<file path="src/rtl/clock_ratio_monitor.sv">
// clock_ratio_monitor: measures a divided clock's period and high time in the reference domain and checks it against io_div
module clock_ratio_monitor #(
    parameter int CNT_W       = 16,
    parameter int SYNC_STAGES = 2,
    parameter int TOL         = 1,
    parameter int LOCK_CNT    = 4,
    parameter int TIMEOUT     = 1024
) (
    input  logic             clock,
    input  logic             reset_n,
    input  logic             io_clock_in,
    input  logic [7:0]       io_div,
    input  logic             io_en,
    output logic [CNT_W-1:0] io_period,
    output logic [CNT_W-1:0] io_high,
    output logic             io_valid,
    output logic             io_locked,
    output logic             io_err,
    output logic             io_timeout
);
    localparam int MC_W = $clog2(LOCK_CNT + 1);
    localparam logic [CNT_W:0] TOL_V = (CNT_W + 1)'(TOL);
    localparam logic [CNT_W-1:0] TIMEOUT_V = CNT_W'(TIMEOUT);
    localparam logic [MC_W-1:0] LOCK_V = MC_W'(LOCK_CNT);

    typedef enum logic [1:0] {IDLE, ARM, MEASURE} state_t;

    state_t                 state;
    logic [SYNC_STAGES-1:0] sync;
    logic                   s, s_d, rise, match, timed_out, div_chg;
    logic [CNT_W-1:0]       cnt, hcnt, cnt_inc, hcnt_inc;
    logic [MC_W-1:0]        match_cnt, mc_inc;
    logic [7:0]             div_q;
    logic [CNT_W:0]         cnt_x, div_ref, diff;

    // edge detect, saturating increments and the tolerance compare at CNT_W+1 bits so nothing wraps
    always_comb begin
        s         = sync[SYNC_STAGES-1];
        rise      = s & ~s_d;
        cnt_inc   = &cnt ? cnt : cnt + 1'b1;
        hcnt_inc  = (s && !(&hcnt)) ? hcnt + 1'b1 : hcnt;
        cnt_x     = {1'b0, cnt};
        div_ref   = (div_q == 8'd0) ? (CNT_W + 1)'(1) : (CNT_W + 1)'(div_q);
        diff      = (cnt_x > div_ref) ? cnt_x - div_ref : div_ref - cnt_x;
        match     = diff <= TOL_V;
        mc_inc    = (match_cnt >= LOCK_V) ? LOCK_V : match_cnt + 1'b1;
        timed_out = cnt >= TIMEOUT_V;
        div_chg   = io_div != div_q;
    end

    // synchronizer chain for the asynchronous input, its delayed copy and the registered ratio
    always_ff @(posedge clock or negedge reset_n) begin
        if (!reset_n) begin
            sync  <= '0;
            s_d   <= 1'b0;
            div_q <= '0;
        end else begin
            sync  <= {sync[SYNC_STAGES-2:0], io_clock_in};
            s_d   <= s;
            div_q <= io_div;
        end
    end

    // measurement FSM: disable wins, then rise wins over timeout; a ratio change drops lock without an error
    always_ff @(posedge clock or negedge reset_n) begin
        if (!reset_n) begin
            state      <= IDLE;
            cnt        <= '0;
            hcnt       <= '0;
            match_cnt  <= '0;
            io_period  <= '0;
            io_high    <= '0;
            io_valid   <= 1'b0;
            io_locked  <= 1'b0;
            io_err     <= 1'b0;
            io_timeout <= 1'b0;
        end else begin
            io_valid <= 1'b0;
            io_err   <= 1'b0;
            if (!io_en) begin
                state      <= IDLE;
                cnt        <= '0;
                hcnt       <= '0;
                match_cnt  <= '0;
                io_locked  <= 1'b0;
                io_timeout <= 1'b0;
            end else begin
                case (state)
                    IDLE: state <= ARM;
                    ARM: begin
                        if (rise) begin
                            cnt        <= CNT_W'(1);
                            hcnt       <= CNT_W'(1);
                            io_timeout <= 1'b0;
                            state      <= MEASURE;
                        end else if (timed_out) begin
                            io_timeout <= 1'b1;
                            io_locked  <= 1'b0;
                            match_cnt  <= '0;
                            cnt        <= '0;
                        end else begin
                            cnt <= cnt_inc;
                        end
                    end
                    MEASURE: begin
                        if (rise) begin
                            io_period  <= cnt;
                            io_high    <= hcnt;
                            io_valid   <= 1'b1;
                            cnt        <= CNT_W'(1);
                            hcnt       <= CNT_W'(1);
                            io_timeout <= 1'b0;
                            if (match) begin
                                match_cnt <= mc_inc;
                                io_locked <= io_locked | (mc_inc == LOCK_V);
                            end else begin
                                match_cnt <= '0;
                                io_locked <= 1'b0;
                                io_err    <= io_locked;
                            end
                        end else if (timed_out) begin
                            io_timeout <= 1'b1;
                            io_locked  <= 1'b0;
                            match_cnt  <= '0;
                            cnt        <= '0;
                            hcnt       <= '0;
                            state      <= ARM;
                        end else begin
                            cnt  <= cnt_inc;
                            hcnt <= hcnt_inc;
                        end
                    end
                    default: state <= IDLE;
                endcase
                if (div_chg) begin
                    match_cnt <= '0;
                    io_locked <= 1'b0;
                end
            end
        end
    end
endmodule

</file>
<file path="config.mk">
export PLATFORM = ihp-sg13g2
export DESIGN_NAME = clock_ratio_monitor
export DESIGN_NICKNAME = d
export VERILOG_FILES = /design/src/rtl/clock_ratio_monitor.sv
export SDC_FILE = /design/constraint.sdc
export NUM_CORES = 1
export LEC_CHECK = 0
export ABC_AREA = 1
export BUFFER_PORTS_ARGS = -buffer_cell sg13g2_buf_1
export CAP_MARGIN = 20
export CORE_AREA = 18 18 135 127
export DETAILED_ROUTE_END_ITERATION = 10
export DIE_AREA = 0 0 153 145
export GPL_ROUTABILITY_DRIVEN = 1
export GPL_TIMING_DRIVEN = 1
export PLACE_DENSITY = 0.84
export SYNTH_ARGS = -nofsm -noshare
export SYNTH_HDL_FRONTEND = slang
export SYNTH_SLANG_ARGS = --single-unit
</file>
<file path="constraint.sdc">
create_clock -name clock -period 5.2 [get_ports clock]
set_clock_uncertainty 0.1 [all_clocks]
set_input_delay 0.52 -clock clock [delete_from_list [all_inputs] [get_ports clock]]
set_output_delay 0.52 -clock clock [all_outputs]
set_load 0.01 [all_outputs]
</file>
* After elaboration in Yosys (flattened, before gate mapping)
Cells that the tools add are included.
** Cells by class
- Reduce and logical (&&, ||, !) cells :: 13
- $add $sub $neg :: 5
- Muxes and demuxes :: 44
- Eq/ne operators :: 14
- $lt $le $gt $ge :: 4
- Bitwise gates (word level) :: 3
** Operators with widths (count)
- $mux W16 :: 10
- $add A16 B1 Y16 const B :: 2
- $pmux W16 S2 :: 1
- $reduce_and A16 Y1 :: 2
- $mux W3 :: 7
- $le A17 B1 Y1 const B :: 1
- $mux W1 :: 17
- $mux W17 :: 1
- $sub A16 B8 Y17 :: 1
- $sub A8 B16 Y17 :: 1
- $ge A16 B11 Y1 const B :: 1
- $gt A16 B8 Y1 :: 1
- $ne A3 B3 Y1 const B :: 3
- $reduce_and A3 Y1 :: 3
- $logic_not A8 Y1 :: 1
- $mux W2 :: 4
- $mux W8 :: 1
- $ne A4 B4 Y1 const B :: 2
- $ne A8 B8 Y1 :: 1
- $ne A3 B1 Y1 const B :: 2
- $pmux W2 S3 :: 1
- $pmux W3 S2 :: 1
- $reduce_and A2 Y1 :: 3
- $ne A5 B5 Y1 const B :: 1
- 15 further kinds :: 15
** Storage, ports and cells
- Register bits after elaboration :: 84
- Bits of input ports :: 12

* Longest topological paths before layout
Gate-level depths: netlist of the first run.
- Depth after elaboration :: 10
- Depth in mapped cells :: 28

* Worst setup path before layout of the first run
Ideal clock, no wire load.
- Path type :: register to register
- Start :: register hcnt[0]
- End :: register hcnt[11]
- Arrival :: 1747 ps
- Stages on the path, launching flop included :: 29
- Path slack :: 3235 ps
- Path through :: dfrbpq_1 > nand2_2 > nor2_2 > nand2_2 > nor2_2 > inv_2 > nor2_2 > nand2_2 > nor2_2 > inv_2 > nor2_2 > inv_2 > nor2_2 > inv_1 > nor2_2 > inv_2 > nor2_2 > inv_1 > nor2_2 > inv_2 > nor2_2 > nand2_2 > o21ai_1 > nand2_2 > nand2_2 > inv_4 > buf_16 > a21oi_2 > nand2b_1
** Between the ends
- Longest elaborated chain between the ends :: 6
** Ends and longest elaborated chain
- start, declared :: RTL line 31 : logic [CNT_W-1:0] cnt, hcnt, cnt_inc, hcnt_inc;
- start signal, assigned :: RTL line 130 : hcnt <= hcnt_inc;
- $add A16 B1 Y16 :: RTL line 41 : hcnt_inc = (s && !(&hcnt)) ? hcnt + 1'b1 : hcnt;
- $mux W16 :: RTL line 41
- $mux W16 :: RTL line 121 : end else if (timed_out) begin
- $mux W16 :: RTL line 106 : if (rise) begin
- $pmux W16 S2 :: RTL line 88 : case (state)
- $mux W16 :: RTL line 80 : if (!io_en) begin
Parallel ways exist; a longest one is shown, timed or not. The select of a mux whose other input is x is not followed.
A chain may end at the register's enable or synchronous reset.

* Worst setup path after layout of the first run
- Start :: register hcnt[0]
- End :: register hcnt[9]
Same word-level chain as after synthesis.

==> out/metrics.yaml, run 1 <==
ys_seq_area_share_pct: 49.21
setup_viol: 0
port_buffers: 42
syn_area_per_cell_um2: 14.76
drv_cap: 0
start_kind: "flip-flop"
hold_viol: 0
place.gp.congestion: 0.4955
grt_usage_pct: 8.175
synth_seq_cells: 74
cts_resized: 0
route.metal3.wl_um: 5366
clockBufferDepth: 2
drv_fanout: 1
violations: "max-fanout violations"
cts_sinks: 74
post-cts-setup-buffers: 0
irDropWorstVdd_mv: 1.616
grt_max_degree: 17
rsz0062_at_grt: "no"
routedWlPerCell_um: 21.30
fin_cells: 577
via_count: 3352
pin_count: 48
die_h_um: 145
drt_first_iter_violations: 291
drt_wl_total_um: 12290
fin_nets: 585
start_util_pct: 59.67
syn-cell-area_um2: 7366
crit_arrival_ns: 2.63
drt-metal2-wl_um: 6488
crit_fanout: 8
ys_top_cells_by_area: "dfrbpq_1 49%, nor2_1 8.2%, nand2_1 7.4%"
syn_inst: 499
cts_buffers: 17
wl_metal4_um: 438
die_x_um: 153
cellPowerDensity_nw_per_um2: 183.0
maxSlewHeadroom_pct: 83.47
grt-ovfl-total: 0
tightest_slew_ns: 0.4144
antenna_found_initial: 0
htreeDepth: 4
layout-drive-gt1-share_pct: 11.09
synth_most_common_cell: "nor2_1"
worstSetupPathType: "reg2reg"
clk_latency_ns: 0.34
yosysTopAreaCell: "dfrbpq_1"
ant_nets: 0
cpMostUsedCell: "nor2_2"
worstPathRequired_ns: 5.31
grt_pass1_wl_um: 20930
tap_cells: 0
viasPerCell: 5.809
ys_types: 31
setup_tns_ns: 0
synth_common_cells: "83 x nor2_1, 75 x nand2_1, 74 x dfrbpq_1, 58 x inv_1, 45 x a21oi_1"
cts_root_buffer: "buf_4"
final-max-slew-violation-count: 0
synth.top_cell.area_share_pct: 49.21
cts_tree: "done"
fin_util_pct: 65.84
clk_pin_slew_ns: 0.03
finalPower_mw: 1.488
grt_pass1_vias: 3402
drc: 0
hp-class: "reg2reg"
n_antenna_cell: 0
dp_cells: 554
worst_path_max_delay_cell: "dfrbpq_1"
crit_buf_inv: 10
dp_hpwl_um: 9803
coreArea_um2: 12350
slowest_delay_ns: 0.20
finalCritPeriodShare_pct: 48.36
ys_warn_count: 1
row_count: 28
synth_top_flop_cell: "dfrbpq_1"
worst_setup_path_end_kind: "flip-flop"
p_leak_nw: 306.2
firstDrtPassIters: 4
status: "finished with violations"
die_area_um2: 22190
syn2layout_area_growth_pct: 10.34
holdBufCountCts: 0
clock.fmax_mhz: 397.6
critPathTopFamily: "simple AND/OR/NAND/NOR gates"
period_needed_ns: 2.515
-- final timing paths --
check	start	end	slack [ns]	cells after the start
min in group asynchronous	reset_n	io_high[3]	0.31	1
hold / removal	sync[0]	sync[1]	0.09	0
max in group asynchronous	reset_n	match_cnt[0]	3.97	4
hold reg to reg	sync[0]	sync[1]	0.09	0
setup / recovery	hcnt[0]	hcnt[9]	2.69	29
setup reg to reg	hcnt[0]	hcnt[9]	2.69	29
-- cell usage in the layout (no fill, tap or decap), types with 8 or more instances in the layout --
cell type	count
nor3_1	15
dfrbpq_1	74
buf_1	67
nand2_2	14
buf_8	16
nor2_1	83
xnor2_1	8
o21ai_1	21
nor2_2	10
nand2_1	75
inv_1	64
nand3_1	23
a21oi_1	45
-- worst register-to-register path: cells and delay by family (launching register included) --
| family | cells | stage delay [ns] |
|---|---|---|
| compound gates | 2 | 0.19 |
| simple gates | 17 | 1.26 |
| flops | 1 | 0.20 |
| buf+inv | 10 | 0.67 |
-- layout make-up --
class / instances / area (um2)
inverters: 76 / 658.6
flip-flops and latches: 74 / 3625
multi-input cells: 332 / 2898
fillers: 624 / 4217
clock inverters: 6 / 32.66
clock buffers: 17 / 391.9
tie cells: 5 / 36.29
repair buffers: 67 / 486.3
-- flip-flops by register name, summed over array words and instances (netlist names) --
register / count
hcnt: 16
io_valid: 1
io_locked: 1
match_cnt: 3
io_err: 1
io_high: 16
state: 2
io_period: 11
s_d: 1
io_timeout: 1
div_q: 8
cnt: 11
sync: 2
-- logic make-up (layout without fill, tap and decap cells) --
group / Yosys count / count (layout) / share of synthesized area [%]
AOI/OAI and AO/OA: 75 / 75 / 9.653
and+or+nand+nor: 245 / 245 / 27.32
other: 1 / 5 / 0.09852
DFF: 74 / 74 / 49.21
xor gates and xnor gates: 12 / 12 / 2.365
buffers and inverters: 92 / 166 / 11.35
-- where the power goes --
part | switching [mW] | total (mW) | internal, mW
clock | 0.149 | 0.384 | 0.235
sequential | 0.0286 | 0.913 | 0.884
combinational | 0.119 | 0.190 | 0.0713
total | 0.296 | 1.49 | 1.19
-- routing by layer --
metal | track usage, % | part of all wire, %
Metal5 | 0 | 0
Metal4 | 0 | 3.6
Metal3 | 12.73 | 44
Metal2 | 20.98 | 53
-- through the flow --
step           setup slack (ns)  instance area [um2]  hold slack (ns)
2_1_floorplan             3.235                 7395          0.08358
3_3_place_gp              2.880                 7704          0.08517
3_5_place_dp              2.736                 7704          0.08621
4_1_cts                   2.722                 8129          0.09510
5_1_grt                   2.405                 8129          0.09956
6_report                  2.685                 8129          0.09428
Note: power is estimated with default switching activity, not from simulation.
==> run 2, diff against run 1 <==
==> config.mk (replaced) <==
export PLATFORM = ihp-sg13g2
export DESIGN_NAME = clock_ratio_monitor
export DESIGN_NICKNAME = d
export VERILOG_FILES = /design/src/rtl/clock_ratio_monitor.sv
export SDC_FILE = /design/constraint.sdc
export NUM_CORES = 1
export LEC_CHECK = 0
export ABC_AREA = 0
export BUFFER_PORTS_ARGS = -buffer_cell sg13g2_buf_1
export CAP_MARGIN = 20
export CORE_AREA = 18 18 143 134
export DETAILED_ROUTE_END_ITERATION = 10
export DIE_AREA = 0 0 161 152
export GPL_ROUTABILITY_DRIVEN = 1
export GPL_TIMING_DRIVEN = 1
export PLACE_DENSITY = 0.81
export SYNTH_ARGS = -nofsm -noshare
export SYNTH_HDL_FRONTEND = slang
export SYNTH_SLANG_ARGS = --single-unit
==> constraint.sdc (replaced) <==
create_clock -name clock -period 2.6 [get_ports clock]
set_clock_uncertainty 0.1 [all_clocks]
set_input_delay 0.26 -clock clock [delete_from_list [all_inputs] [get_ports clock]]
set_output_delay 0.26 -clock clock [all_outputs]
set_load 0.01 [all_outputs]
==> out/metrics.yaml, run 2 <==
rsz0062_at_grt: "no"
pin_count: 48  # unchanged
row_count: 30  # +7.1%
syn2layout_area_growth_pct: 7.675
violations: "max-fanout violations"
hold_viol: 0  # unchanged
wl_metal4_um: 708  # +62%
die_x_um: 161  # +5.2%
grt-ovfl-total: 0  # unchanged
p_sw_mw: 0.4313  # +45%
viasPerCell: 6.677  # +15%
internal-power_mw: 2.098  # +76%
synth_seq_cells: 74  # unchanged
crit_buf_inv: 0  # -10
drt_wl_total_um: 14820  # +21%
grt_pass1_wl_um: 24500  # +17%
clk_latency_ns: 0.33  # about the same
slowest_delay_ns: 0.29  # +0.09 ns
syn_area_per_cell_um2: 16.07  # +8.9%
start_kind: "flip-flop"
grt_pass1_vias: 3834  # +13%
irDropWorstVdd_mv: 9.318  # +480%
maxSlewHeadroom_pct: 86.80  # +3.3 points
die_area_um2: 24470  # +10%
tap_cells: 0  # unchanged
grt_usage_pct: 8.504  # +0.33 points
finalCritPeriodShare_pct: 90.66  # +42 points
via_count: 3846  # +15%
synth_top_flop_cell: "dfrbpq_1"
n_antenna_cell: 0  # unchanged
syn-cell-area_um2: 8085  # +9.8%
pwr-share-comb_pct: 7.4  # -5.4 points
layout-drive-gt1-share_pct: 6.424  # -4.7 points
swShare_pct: 17.05  # -2.9 points
fin_nets: 584  # -0.17%
path_cells: "xor2_1 > nor4_1 > nand3b_1 > o21ai_1 > nand2b_1 > mux2_1 > nor4_2 > nand4_1 > a21oi_1 > a21o_1"
clock.fmax_mhz: 424.2  # +6.7%
setup_viol: 0  # unchanged
routedWlPerCell_um: 25.72  # +21%
grt_max_degree: 17  # unchanged
cts_sinks: 74  # unchanged
setup_tns_ns: 0  # unchanged
highest_layer: "Metal5"
coreArea_um2: 14100  # +14%
p_leak_nw: 385.2  # +26%
drt-metal2-wl_um: 7471  # +15%
firstDrtPassIters: 5  # +1
critPathTopFamily: "simple AND/OR/NAND/NOR gates"
post-cts-setup-buffers: 0  # unchanged
cts_tree: "done"
seq_power_share_pct: 62.2  # +0.8 points
synth_most_common_cell: "o21ai_1"
worst_path_max_delay_cell: "dfrbpq_1"
hold_start: "io_en"
fillCellCount: 722  # +16%
final-max-slew-violation-count: 0  # unchanged
period_needed_ns: 2.357  # -0.1577 ns
die_h_um: 152  # +4.8%
drv_fanout: 1  # unchanged
start_util_pct: 57.35  # -2.3 points
final_common_cell: "o21ai_1"
tightest_slew_ns: 0.3309  # -0.08347 ns
ant_nets: 0  # unchanged
drt_first_iter_violations: 269  # -7.6%
drc: 0  # unchanged
critPathLaunch: "div_q[4]"
place.gp.congestion: 0.5116  # +3.2%
worst_setup_path_end_kind: "flip-flop"
hp-class: "in2reg"
p_clk_share_pct: 30.3  # +4.5 points
antenna_found_initial: 0  # unchanged
dp_hpwl_um: 11470  # +17%
htreeDepth: 4  # unchanged
ys_types: 43  # +39%
route.metal3.wl_um: 6634  # +24%
status: "finished with violations"
reg_top3: "hcnt: 16 flops, io_high: 16 flops"
worstSetupPathType: "reg2reg"
hold-worst-slack_ns: 0.07233  # -0.02195 ns
ys_top_cells_by_area: "dfrbpq_1 45%, o21ai_1 8.6%, mux2_1 4.7%"
cts_buffers: 17  # unchanged
worstPathRequired_ns: 2.72  # -2.59 ns
final_cell_mix: "77 x o21ai_1, 76 x buf_1, 74 x dfrbpq_1"
cellPowerDensity_nw_per_um2: 290.6  # +59%
synth.top_cell.area_share_pct: 44.84  # -4.4 points
r2r-start: "div_q[4]"
drv_cap: 0  # unchanged
port_buffers: 42  # unchanged
yosysTopAreaCell: "dfrbpq_1"
synth_common_cells: "77 x o21ai_1, 74 x dfrbpq_1, 47 x nand2_1, 35 x nor2_1, 31 x a21oi_1"
cts_root_buffer: "buf_4"
clk_pin_slew_ns: 0.03  # about the same
clockBufferDepth: 2  # unchanged
crit_fanout: 8  # unchanged
ys_warn_count: 1  # unchanged
crit_arrival_ns: 2.47  # -0.16 ns
syn_inst: 503  # +0.80%
ys_seq_area_share_pct: 44.84  # -4.4 points
## run 2: changes by cell type after synthesis, moves of 21 or more
cell	before	now
o21ai_1	21	77
mux2_1	0	21
nand2_1	75	47
nor2_1	83	35
inv_1	58	14
## run 2: per-stage QoR
| stage | power (mW) | area [um2] | setup WS (ns) | utilization (%) | cells |
|---|---|---|---|---|---|
| finish | 2.530 | 8705 | 0.2428 | 61.75 | 576 |
| global route | 2.612 | 8705 | 0.07936 | 61.75 | 576 |
| CTS | 2.540 | 8705 | 0.3032 | 61.75 | 576 |
| detailed placement | 1.764 | 8134 | 0.3423 | 57.70 | 544 |
| global placement | 1.759 | 8134 | 0.4838 | 57.70 | 544 |
| floorplan | 1.730 | 8114 | 0.5928 | - | 507 |
## run 2: what timing repair did
item | in CTS | in global routing
hold endpoints to repair | 9 | 0
hold buffers | 9 | 0
gates resized for setup | 0 | 0
## run 2: cell type report
type / count / area (um2) / share of cell area [%]
Tie cell: 5 / 36.29 / 0.4168
Multi-Input combinational cell: 373 / 3828 / 43.98
Clock buffer: 17 / 391.9 / 4.502
Clock inverter: 6 / 32.66 / 0.3752
Sequential cell: 74 / 3625 / 41.64
Timing Repair Buffer: 86 / 707.6 / 8.128
Inverter: 15 / 83.46 / 0.9587
## run 2: metal layers
layer	up-vias	GRT usage (%)
Metal1	1950	-
Metal5	-	0
Metal2	1754	21.58
Metal3	140	13.31
Metal4	2	0.07364
## run 2: final timing paths
check,to,slack (ns),cells after the start
max,match_cnt[1],0.24,10
min,cnt[0],0.07,3
max reg2reg,match_cnt[1],0.24,10
min reg2reg,sync[1],0.09,0
max in group asynchronous,div_q[5],1.57,4
min in group asynchronous,cnt[7],0.15,1
## run 2: power by group through the flow
stage | combinational (mW) | sequential [mW] | clock, mW
after global placement | 0.170 | 1.59 | 0
final | 0.188 | 1.57 | 0.768
after CTS | 0.185 | 1.57 | 0.782
after global routing | 0.208 | 1.58 | 0.829
after detailed placement | 0.175 | 1.59 | 0
after floorplan | 0.147 | 1.58 | 0
## run 2: logic make-up after synthesis
group           count (synthesis)  share of synthesized area (%)
compound gates                138                          16.87
xor+xnor                       18                          3.232
buf+inv                        55                          7.720
flops                          74                          44.84
mux                            22                          4.960
other cells                     1                        0.08977
simple gates                  195                          22.29
## run 2: worst register-to-register path: stages (launching register included)
cell and delay (ns):
dfrbpq_1 0.29, xor2_1 0.25, nor4_1 0.27, nand3b_1 0.14, o21ai_1 0.22, nand2b_1 0.18
mux2_1 0.20, nor4_2 0.15, nand4_1 0.21, a21oi_1 0.13, a21o_1 0.09
==> run 3, diff against run 2 <==
--- a/config.mk
+++ b/config.mk
@@ -13,6 +13,7 @@
 export DIE_AREA = 0 0 161 152
 export GPL_ROUTABILITY_DRIVEN = 1
 export GPL_TIMING_DRIVEN = 1
+export MAX_ROUTING_LAYER = Metal4
 export PLACE_DENSITY = 0.81
 export SYNTH_ARGS = -nofsm -noshare
 export SYNTH_HDL_FRONTEND = slang
==> out/metrics.yaml, run 3 (synthesis gave the netlist of run 2 again) <==
status: "finished with violations"
violations: "max-fanout violations"
worst_setup_path_end_kind: "flip-flop"
cts_buffers: 17  # unchanged
worstSetupPathType: "reg2reg"
route.metal3.wl_um: 6617  # -0.26%
firstDrtPassIters: 4  # -1
post-cts-setup-buffers: 0  # unchanged
antenna_found_initial: 0  # unchanged
clk_pin_slew_ns: 0.03  # about the same
htreeDepth: 4  # unchanged
pre_cts_ws_ns: 0.3423  # unchanged
die_area_um2: 24470  # unchanged
drt_wl_total_um: 14770  # -0.29%
multi_input_area_um2: 3828  # unchanged
final-max-slew-violation-count: 0  # unchanged
grt_max_degree: 17  # unchanged
setup_tns_ns: 0  # unchanged
drt-metal2-wl_um: 7494  # +0.31%
crit_arrival_ns: 2.46  # about the same
grt-ovfl-total: 0  # unchanged
r2r-start: "div_q[4]"
grt_usage_pct: 11.79  # +3.3 points
drv_cap: 0  # unchanged
setup_viol: 0  # unchanged
hold_start: "io_en"
drc: 0  # unchanged
layout_setup_ws_ns: 0.2542  # +0.01139 ns
cts_sinks: 74  # unchanged
clock.fmax_mhz: 426.3  # +0.49%
via_count: 3820  # -0.68%
place.gp.congestion: 0.6332  # +24%
crit_fanout: 8  # unchanged
start_util_pct: 57.35  # unchanged
final_cell_mix: "77 x o21ai_1, 76 x buf_1, 74 x dfrbpq_1"
finalCritPeriodShare_pct: 90.22  # -0.44 points
dp_cells: 544  # unchanged
grt_pass1_wl_um: 24540  # +0.15%
port_buffers: 42  # unchanged
drv_fanout: 1  # unchanged
tightest_slew_ns: 0.3203  # -0.01064 ns
viasPerCell: 6.632  # -0.68%
routedWlPerCell_um: 25.65  # -0.29%
cts_tree: "done"
rsz0062_at_grt: "no"
critPathLaunch: "div_q[4]"
cts_resized: 0  # unchanged
layout-drive-gt1-share_pct: 6.424  # unchanged
regArea_um2: 3625  # unchanged
row_count: 30  # unchanged
reg_top3: "hcnt: 16 flops, io_high: 16 flops"
cts_root_buffer: "buf_4"
irDropWorstVdd_mv: 9.271  # -0.50%
die_h_um: 152  # unchanged
p_leak_nw: 385.2  # unchanged
final_common_cell: "o21ai_1"
n_antenna_cell: 0  # unchanged
hp-class: "in2reg"
pin_count: 48  # unchanged
syn2layout_area_growth_pct: 7.675  # unchanged
tap_cells: 0  # unchanged
die_x_um: 161  # unchanged
wl_metal4_um: 661  # -6.6%
fin_cells: 576  # unchanged
ant_nets: 0  # unchanged
fin_nets: 584  # unchanged
holdBufCountCts: 9  # unchanged
drt_first_iter_violations: 305  # +13%
hold-worst-slack_ns: 0.06835  # -0.003979 ns
worstPathRequired_ns: 2.71  # about the same
maxSlewHeadroom_pct: 87.23  # +0.42 points
cellPowerDensity_nw_per_um2: 290.5  # about the same
hold_viol: 0  # unchanged
start_kind: "flip-flop"
rrSetupSlack_ns: 0.25  # about the same
clk_latency_ns: 0.33  # about the same
period_needed_ns: 2.346  # -0.01139 ns
coreArea_um2: 14100  # unchanged
fillCellCount: 722  # unchanged
dp_hpwl_um: 11470  # unchanged
clockBufferDepth: 2  # unchanged
grt_pass1_vias: 3864  # +0.78%
## run 3: cell counts in the layout (fill, tap and decap cells not counted)
Identical to the previous run, type by type.
## run 3: power by group
group	internal [mW]	switching, mW
combinational	0.0705	0.117
clock	0.470	0.298
sequential	1.56	0.0162
total	2.10	0.431
## run 3: through the flow
| stage | utilization (%) | area, um2 | power, mW |
|---|---|---|---|
| 3_3_place_gp | 57.70 | 8134 | 1.759 |
| 2_1_floorplan | - | 8114 | 1.730 |
| 4_1_cts | 61.75 | 8705 | 2.540 |
| 5_1_grt | 61.75 | 8705 | 2.612 |
| 3_5_place_dp | 57.70 | 8134 | 1.764 |
| 6_report | 61.75 | 8705 | 2.529 |
## run 3: final timing paths
check | end | depth (start not counted)
min in group asynchronous | cnt[7] | 1
worst max-delay path | match_cnt[1] | 10
worst min-delay path | cnt[0] | 3
worst max register to register | match_cnt[1] | 10
max in group asynchronous | div_q[5] | 4
worst min register to register | sync[1] | 0
## run 3: final cells by class
type                       count  share of cell area (%)
timing repair buffer          86                   8.128
tie                            5                  0.4168
clock inverter                 6                  0.3752
multi-input combinational    373                   43.98
inverter                      15                  0.9587
clock buffer                  17                   4.502
sequential                    74                   41.64
## run 3: worst max-delay path, cell delays in order, from the launching register on
cell and delay [ns]:
dfrbpq_1 0.29, xor2_1 0.25, nor4_1 0.28, nand3b_1 0.14, o21ai_1 0.21, nand2b_1 0.17
mux2_1 0.20, nor4_2 0.15, nand4_1 0.21, a21oi_1 0.12, a21o_1 0.09
## run 3: per-layer routing
layer	track usage, %	vias to the layer above	share of wire (%)
Metal5	-	-	0
Metal4	0.07364	0	4.5
Metal3	13.34	128	45
Metal2	21.50	1746	51
Metal1	-	1946	-
